==> src/rtl/regfile_dump_pkg.sv <==
// regfile_dump_pkg: shared state encoding and default sizes for the register file dump reader.
package regfile_dump_pkg;
    typedef enum logic [1:0] {IDLE, READ, SEND, DONE} state_t;
    localparam int DEF_DATA_WIDTH = 32;
    localparam int DEF_NUM_REGS = 32;
    localparam int DEF_ADDR_WIDTH = 5;
endpackage

==> src/rtl/regfile_dump_reader.sv <==
// regfile_dump_reader: walks every register address, streams each word out with its address and XORs them into a checksum.
module regfile_dump_reader
    import regfile_dump_pkg::*;
#(
    parameter int DATA_WIDTH = DEF_DATA_WIDTH,
    parameter int NUM_REGS = DEF_NUM_REGS,
    parameter int ADDR_WIDTH = DEF_ADDR_WIDTH
) (
    input  logic                  clk,
    input  logic                  rst,
    input  logic                  start,
    input  logic                  abort,
    output logic                  busy,
    output logic [ADDR_WIDTH-1:0] rd_addr,
    input  logic [DATA_WIDTH-1:0] rd_data,
    output logic                  out_valid,
    input  logic                  out_ready,
    output logic [DATA_WIDTH-1:0] out_data,
    output logic [ADDR_WIDTH-1:0] out_addr,
    output logic                  done,
    output logic [DATA_WIDTH-1:0] checksum
);
    localparam logic [ADDR_WIDTH-1:0] LAST = ADDR_WIDTH'(NUM_REGS - 1);
    state_t state;
    logic [ADDR_WIDTH-1:0] index;
    assign busy = state != IDLE;
    assign rd_addr = (state == IDLE) ? '0 : index;
    always_ff @(posedge clk or negedge rst) begin
        if (!rst) begin
            state <= IDLE;
            index <= '0;
            out_valid <= 1'b0;
            out_data <= '0;
            out_addr <= '0;
            done <= 1'b0;
            checksum <= '0;
        end else if (abort && state != IDLE) begin
            // abort outranks a same-edge handshake, so the held word is dropped
            state <= IDLE;
            out_valid <= 1'b0;
            done <= 1'b0;
        end else begin
            case (state)
                IDLE: begin
                    done <= 1'b0;
                    if (start) begin
                        checksum <= '0;
                        index <= '0;
                        state <= READ;
                    end
                end
                READ: begin
                    out_data <= rd_data;
                    out_addr <= index;
                    out_valid <= 1'b1;
                    checksum <= checksum ^ rd_data;
                    state <= SEND;
                end
                SEND: begin
                    if (out_ready) begin
                        out_valid <= 1'b0;
                        if (index == LAST) begin
                            done <= 1'b1;
                            state <= DONE;
                        end else begin
                            index <= index + ADDR_WIDTH'(1);
                            state <= READ;
                        end
                    end
                end
                DONE: begin
                    done <= 1'b0;
                    state <= IDLE;
                end
            endcase
        end
    end
endmodule

==> config.mk <==
export PLATFORM = asap7
export DESIGN_NAME = regfile_dump_reader
export DESIGN_NICKNAME = d
export VERILOG_FILES = /design/src/rtl/regfile_dump_pkg.sv /design/src/rtl/regfile_dump_reader.sv
export SDC_FILE = /design/constraint.sdc
export NUM_CORES = 1
export LEC_CHECK = 0
export ABC_AREA = 1
export BUFFER_PORTS_ARGS = -buffer_cell BUFx2_ASAP7_75t_R
export CAP_MARGIN = 10
export CORE_UTILIZATION = 54
export CORNER = TC
export DETAILED_ROUTE_END_ITERATION = 8
export GPL_ROUTABILITY_DRIVEN = 0
export GPL_TIMING_DRIVEN = 0
export PLACE_DENSITY = 0.84
export REMOVE_ABC_BUFFERS = 1
export SETUP_SLACK_MARGIN = 15.0
export SYNTH_ARGS = -nofsm -noshare
export SYNTH_HDL_FRONTEND = slang
export SYNTH_SLANG_ARGS = --single-unit
export TNS_END_PERCENT = 20
==> constraint.sdc <==
# times in ps, capacitances in fF
create_clock -name clk -period 330 [get_ports clk]
set_clock_uncertainty 20 [all_clocks]
set_input_delay 33 -clock clk [delete_from_list [all_inputs] [get_ports clk]]
set_output_delay 33 -clock clk [all_outputs]
set_load 1 [all_outputs]
Yosys cells after proc, flatten, opt, wreduce, memory -nomap -nowiden:

Index checks and enable logic that the tools add are counted.

* $add $sub $neg: 1
* $mul: 0
* div/mod/pow operators: 0
* magnitude comparators: 0
* eq/ne operators: 10
* shifts and indexed selects: 0
* multiplexer cells: 19
* bitwise logic cells: 2
* reductions and logical operators: 14

Operators with widths (count)
* $pmux 32 s2: 1
* $mux 32: 1
* $xor 32x32->32: 1
* $mux 5: 4
* $pmux 5 s2: 1
* $mux 2: 4
* $pmux 2 s4: 1
* $ne 2x2->1 const B: 3
* $ne 3x3->1 const B: 2
* $reduce_and 2->1: 3
* $reduce_and 3->1: 2
* $reduce_bool 2->1: 3
* $reduce_bool 3->1: 2
* $add 5x1->5 const B: 1
* $eq 5x5->1 const B: 1
* $mux 1: 5
* $reduce_and 5->1: 1
* $eq 2x2->1 const B: 2
* $pmux 1 s2: 2
* $ne 3x2->1 const B: 1
* $eq 2x1->1 const B: 1
* $logic_not 2->1: 1
* $reduce_or 2->1: 1
* $logic_and 1x1->1: 1
* $not 1->1: 1

* register bits after elaboration: 78
* latch bits: 0
* bits in writable memories: 0
* bits in read-only memories: 0
* input bits: 37
* output and inout port bits: 77
* word-level logic and storage cells: 53
* memories kept: 0

Logic depth before layout (Yosys ltp):

Gate-level depths: netlist of run 1.

* depth after elaboration: 5
* depth in mapped cells: 9
* gate-level depth less buffers: 6

Worst setup path before layout of run 1:

Ideal clock, no wire load.

* kind: reg-to-reg
* start point: register state[0]
* end point: register checksum[0]
* library setup time: 18.9 ps
* arrival time: 215.5 ps
* required time: 291.1 ps
* setup slack: 75.6 ps
* stages on the path, launching flop included: 10
* path buffers: 3
* clock period less this slack: 254.4 ps
* cell sequence: DFFASRHQNx1 BUFx6f INVx3 NAND2x2 NOR2x2 BUFx6f BUFx12f NAND2x1 AOI21x1 OA21x2

* cells in the longest elaborated chain, start to end: 4
* elaborated cells on any way between the ends: 9
* classes of those cells: eq/ne (2); mux (1); bitwise (1); reduce/logical (5)

RTL lines
* start: declaration: line regfile_dump_reader.sv:24 `state_t state;`
* start signal: assignment: line regfile_dump_reader.sv:30 `state <= IDLE;`
* start signal: assignment: line regfile_dump_reader.sv:39 `state <= IDLE;`
* start signal: assignment: line regfile_dump_reader.sv:49 `state <= READ;`
* parallel branches: the longest is 4 deep, another holds $reduce_and 3->1
* end signal: assignment: line regfile_dump_reader.sv:56 `checksum <= checksum ^ rd_data;`
* end: declaration: line regfile_dump_reader.sv:21 `output logic [DATA_WIDTH-1:0] checksum`

Several ways; the timed one is not identified.
A chain may end at the register's enable or synchronous reset.

Final worst setup path of run 1:

* start point: register state[0]
* end point: output rd_addr[0]

* cells in the longest elaborated chain, start to end: 2

RTL lines
* $logic_not 2->1: line regfile_dump_reader.sv:27 `assign rd_addr = (state == IDLE) ? '0 : index;`
* $mux 5: line regfile_dump_reader.sv:27
* end: declaration: line regfile_dump_reader.sv:14 `output logic [ADDR_WIDTH-1:0] rd_addr,`

No other way between the ends.

==> results of run 1 <==
[how the worst min path moves through the flow]
stage | startpoint | cells past startpoint | slack, ps | to
after floorplan | rst | 0 | -8 | checksum[0]
after global placement | out_data[1] | 1 | 36 | out_data[1]
after detailed placement | rst | 1 | 31 | checksum[21]
after CTS | rst | 5 | 2 | checksum[9]
after global routing | rd_data[13] | 5 | 0.03 | out_data[13]
final | rd_data[10] | 5 | 5 | out_data[10]
[worst register-to-register path: stages (launching register included)]
cell and delay (ps):
DFFASRHQNx1 85, BUFx3 36, INVx4 11, NAND2x1 39, INVx1 32, NAND2x1 27, NAND2x2 18, OAI21x1 18
[layout make-up]
type	count	area, um^2
Tie cell	78	3.41
Timing Repair Buffer	202	15.9
Clock buffer	14	1.39
Tap cell	74	2.16
Fill cell	481	23.9
Multi-Input combinational cell	194	20.8
Inverter	84	3.75
Sequential cell	78	29.6
[placed cells by master (no fill, tap or decap)]
master and instances:
AND2x2 9, NOR2x1 13, NOR3x2 1, AOI22x1 1, BUFx10 2, OA21x2 32, NAND2x1 37, NOR2x2 4
TIEHIx1 78, BUFx16f 4, BUFx6f 2, BUFx3 4, INVx3 1, AOI21x1 36, BUFx2 203, NAND3x1 4
OAI21x1 41, BUFx8 1, NOR3x1 1, INVx4 1, NAND2x2 4, INVx1 82, DFFASRHQNx1 78, OR3x1 1
AO21x1 10
[power groups by stage]
stage / logic [mW] / registers [mW] / clock network (mW)
CTS: 0.597 / 0.523 / 0.157
global placement: 0.539 / 0.534 / 0
detailed placement: 0.556 / 0.538 / 0
floorplan: 0.366 / 0.525 / 0
global route: 0.631 / 0.533 / 0.167
finish: 0.599 / 0.524 / 0.156
[per-stage QoR]
stage                     hold WS (ps)  worst slack, ps  util, %  std cells  area [um^2]
final                             4.73             26.8     76.3        724         77.0
after CTS                         1.96             19.6     75.9        719         76.6
after global placement            36.5             -122     67.1        619         67.7
after detailed placement          30.7            -32.5     68.3        623         68.9
after global routing            0.0284             13.2     76.3        724         77.0
after floorplan                  -8.16            -78.9        -        432         57.3
[metal layers]
layer	up-vias	GRT usage, %	share of wire (%)
M3	290	20.3	51
M2	2252	21.7	34
M5	2	2.90	3.6
M4	64	3.37	12
M6	0	0	0
M7	-	0	0
M1	1616	-	-
[sequential cells by signal, indices dropped and copies added (netlist names)]
signal,cells
checksum,32
done,1
index,5
out_addr,5
out_data,32
out_valid,1
state,2
[timing repair]
item	4_1_cts	5_1_grt
hold buffers	77	2
resized for setup	1	0
endpoints found under the setup margin	67	24
endpoints found under the hold margin	91	3
pin swaps	2	1
setup buffers	3	3
cloned	2	0
[logic make-up after synthesis]
kind of cell,count (synthesis)
AND/OR/NAND/NOR,72
other,1
AO/OA/AOI/OAI,120
flip-flops,78
buffers and inverters,97
==> results.md, run 1 <==
* Logic pwr share at 46.9%
* Vias in the first global route at 4070
* Via count at 4224
* Mapped cell area at 55.9 um^2
* Final setup violation count at 0
* Critical-path top delay cell: DFFASRHQNx1
* Synthesized flop and latch total at 78
* Layout Nets at 684
* Main area contributors after synthesis: DFFASRHQNx1 53%, OAI21x1 8.6%, AOI21x1 7.5%, INVx1 6.4%, OA21x2 5.8%
* FP Rows at 37
* Largest family of logic cells by synthesized area: compound AO/OA/AOI/OAI gates
* Slew @ Worst Pin at 123 ps
* Pwr Total at 1.28 mW
* Int Pwr at 0.779 mW
* TritonCTS Buffers at 9
* WL M2 at 390 um
* Share of layout cells above drive strength 1 at 41.2%
* Most numerous cell in the Yosys netlist: INVx1
* Worst Path Buf+Inv at 2
* Top-area cell type share of the netlist area at 52.9%
* Slowest stage delay, CP at 78 ps
* Cell depth of the worst flop-to-flop path at 7
* H-tree levels at 3
* Simple-Gate Fraction of Synth Area at 13.0%
* Initial Util at 55.4%
* Crit path kind: reg2out
* Routed Antenna Nets at 0
* Synth-to-Final Area Change at 37.7%
* FF-to-FF Start: state[1]
* Clock share of power at 12.2%
* Avg Inst Size Synth at 0.152 um^2
* YS warnings at 1
* RSZ-0062 raised after global routing: true
* Pin count of the biggest net entering global routing at 34
* Clk sinks at 78
* Compound-Gate Fraction of Synth Area at 23.7%
* Relative slew slack at 61.4%
* Required time worst endpoint at 277 ps
* Crit share post-route at 91.9%
* Core Region at 101 um^2
* FMAX at 3300 MHz
* Pwr Density at 16600 nW/um^2
* Clock transition at the registers of the reported paths at 36 ps
* Worst r2r dst: index[0]
* Setup TNS at 0 ps
* First-pass GRT wire length at 1910 um
* Final WL at 1140 um
* Lkg Pwr at 53.9 nW
* CP delay by family, top: flip-flops
* Levels on crit path at 4
* Worst Hold Class: in2reg
* Yosys top cell by area: DFFASRHQNx1
* Root buf cell: BUFx2
* Minimum clock period at 303 ps
* Cells after Synth at 368
* Fraction of the yosys area taken by sequential cells at 52.9%
* Crit path cell chain: BUFx6f, NAND2x2, AND2x2, BUFx2
* Net Sw Frac at 39.1%
* M3 WL at 577 um
* Worst vdd ir at 6.30 mV
* Detailed placement HPWL at 801 um
* Total global-route track usage at 9.82%
* CP Capture Point: rd_addr[0]
* Die ar. at 148 um^2
* Die Ht at 12.2 um
* Synth cell count leaders: 82 x INVx1, 78 x DFFASRHQNx1, 41 x OAI21x1
* Max Transition Viols Final at 0
* Post-synthesis cell type count at 22
* Worst EP arrival at 250 ps
* Adder-cell area share of the yosys netlist at 0%
* Critical path endpoint category: primary output
* I/O Buffers at 113
* Worst Setup Start Kind: flip-flop
* CTS tree: built
* Vias per cell at 5.83
* Max cap viols at 0
* # DRC at 0
* Total grt overflow at 0
* Setup crit start: state[0]
* Reg2Reg Setup Slack at 28 ps
* Sequential group share of total power at 41.0%
* Final Hold Viols at 0
* Xor and xnor area share after synthesis at 0%
* Ports at 114
* Die Wd at 12.2 um
* Pre-antenna DRT Iters at 4
* M4 wire len at 133 um
* Async SR Flop Fraction at 100%
* Status: completed
* Detailed Route Iter0 Violations at 93
* Crit-path max FO at 10
* Clock latency on the worst-skew pair at 65 ps
* CTS Buffer Depth at 2
* Routed WL per cell at 1.58 um
* Net Switching at 0.499 mW
* Diode count at 0
* Synth Flop Type: DFFASRHQNx1
(Power assumes the default switching activity.)
==> run 2, diff against run 1 <==
- BUFFER_PORTS_ARGS: -buffer_cell BUFx2_ASAP7_75t_R -> -buffer_cell BUFx3_ASAP7_75t_R
==> run 2 against run 1 <==
- the flow now finishes with violations (hold timing)
- register-to-register slack worse by 11 ps
- via count up 5.3%
- core utilization up 4.3 points
- critical path depth up 5
- worst setup slack worse by 10 ps
- die area unchanged
- non-clock buffer count up 31
- global-route usage up 0.42 points
- sequential share of layout area down 2.1 points
- hold slack worse by 5.9 ps
- flip-flop and latch count unchanged
- total power up 9.7%
- critical endpoint is now checksum[28]
==> results.md, run 2 (same netlist as run 1, synthesis figures left out) <==
* Clk sinks at 78
* I/O Buffers at 113
* Status: finished with violations
* Detailed Route Iter0 Violations at 104
* Fill count at 434
* Critical path endpoint category: flip-flop
* Routed Antenna Nets at 0
* Crit path cell chain: INVx3, NAND2x2, NOR2x2, BUFx16f, BUFx16f, BUFx16f, NAND2x2, AOI21x1, OA21x2
* Critical-path top delay cell: DFFASRHQNx1
* Post-place setup slack at -40.3 ps
* FMAX at 3190 MHz
* TritonCTS Buffers at 9
* CP most frequent cell: BUFx16f
* Root buf cell: BUFx2
* Final WL at 1280 um
* Diode count at 0
* Worst Setup Start Kind: flip-flop
* Minimum clock period at 313 ps
* Die ar. at 148 um^2
* Final core utilization at 80.6%
* Final setup violation count at 0
* Total global-route track usage at 10.2%
* Worst Hold Class: in2async
* Layout Nets at 714
* Crit-path max FO at 26
* Detailed placement HPWL at 762 um
* Worst hold slack at -1.22 ps
* Pin count of the biggest net entering global routing at 79
* Pwr Density at 17200 nW/um^2
* Worst Path Buf+Inv at 4
* Layout Cells excl Fill at 755
* Total grt overflow at 0
* Top Registers: checksum: 32 flops, out_data: 32 flops
* Die Wd at 12.2 um
* Setup ws final at 16.7 ps
* Clock transition at the registers of the reported paths at 35 ps
* Ports at 114
* Slowest stage delay, CP at 81 ps
* RSZ-0062 raised after global routing: true
* CTS Buffer Depth at 2
* Clock latency on the worst-skew pair at 65 ps
* M4 wire len at 136 um
* Via count at 4449
* H-tree levels at 3
* Die Ht at 12.2 um
* Core Region at 101 um^2
* Slew @ Worst Pin at 244 ps
* Most common cell after layout, fill and taps aside: BUFx3
* First-pass GRT wire length at 1980 um
* Routed WL per cell at 1.69 um
* Synth-to-Final Area Change at 45.5%
* Share of layout cells above drive strength 1 at 45.1%
* Cells after DPL at 622
* Max Used Layer: M5
* M3 WL at 667 um
* Required time worst endpoint at 358 ps
* FP Rows at 37
* Dpl cell area at 70.3 um^2
* Vias in the first global route at 4256
* Lkg Pwr at 62.2 nW
* Pwr Total at 1.40 mW
* Max cap viols at 0
* Post-route cell area at 81.3 um^2
* Initial Util at 55.4%
* Relative slew slack at 23.6%
* CP delay by family, top: buffers and inverters
* Worst vdd ir at 8.18 mV
* Crit share post-route at 94.9%
* Final Hold Viols at 2
* Worst EP arrival at 342 ps
* Setup TNS at 0 ps
* CTS tree: built
* Max Transition Viols Final at 0
* Violated checks: hold timing
* Crit path kind: reg2reg
* Vias per cell at 5.89
* Pre-antenna DRT Iters at 2
* WL M2 at 421 um
* # DRC at 0
* Commonest cells after routing, fill and taps aside: 131 x BUFx3, 108 x BUFx2, 82 x INVx1, 78 x DFFASRHQNx1, 78 x TIEHIx1
[run 2: cell count changes in the layout (fill, tap and decap cells not counted)]
cell     delta
BUFx3     +127
BUFx2      -95
NAND2x1     -7
NAND2x2     +7
BUFx8       +3
BUFx10      -1
BUFx16f     -1
BUFx6f      -1
NOR2x1      -1
[run 2: layer usage]
| metal | vias up | GRT usage (%) |
|---|---|---|
| M7 | - | 0 |
| M1 | 1676 | - |
| M3 | 316 | 21.2 |
| M4 | 68 | 3.18 |
| M2 | 2389 | 22.6 |
| M6 | 0 | 0 |
| M5 | 0 | 3.37 |
[run 2: cell type report]
| class | instances | area (um^2) | area share [%] |
|---|---|---|---|
| well taps | 74 | 2.16 | 2.65 |
| multi-input cells | 193 | 21.1 | 25.9 |
| tie cells | 78 | 3.41 | 4.20 |
| flip-flops and latches | 78 | 29.6 | 36.4 |
| repair buffers | 233 | 19.9 | 24.5 |
| clock buffers | 15 | 1.43 | 1.76 |
| inverters | 84 | 3.75 | 4.61 |
[run 2: timing repair]
| action | in CTS | in global routing |
|---|---|---|
| endpoints found under the hold margin | 151 | 13 |
| hold buffers | 85 | 11 |
| gates cloned | 1 | 2 |
| resized for setup | 2 | 6 |
| endpoints found under the setup margin | 51 | 27 |
| setup buffers | 7 | 12 |
| pin swaps | 1 | 4 |
[run 2: worst paths after layout]
check                              from      endpoint  slack, ps  cells past startpoint
hold / removal                      rst  checksum[21]         -1                      2
max in group asynchronous           rst  out_data[14]        232                      2
hold reg to reg            out_data[12]  out_data[12]         35                      1
setup reg to reg               state[0]  checksum[28]         17                      9
setup / recovery               state[0]  checksum[28]         17                      9
min in group clk                  abort          done          6                      5
[run 2: power by group]
part	total [mW]	switching [mW]	internal, mW
Sequential	0.524	0.107	0.416
Combinational	0.719	0.332	0.387
Clock	0.159	0.0896	0.0689
Total	1.40	0.529	0.872
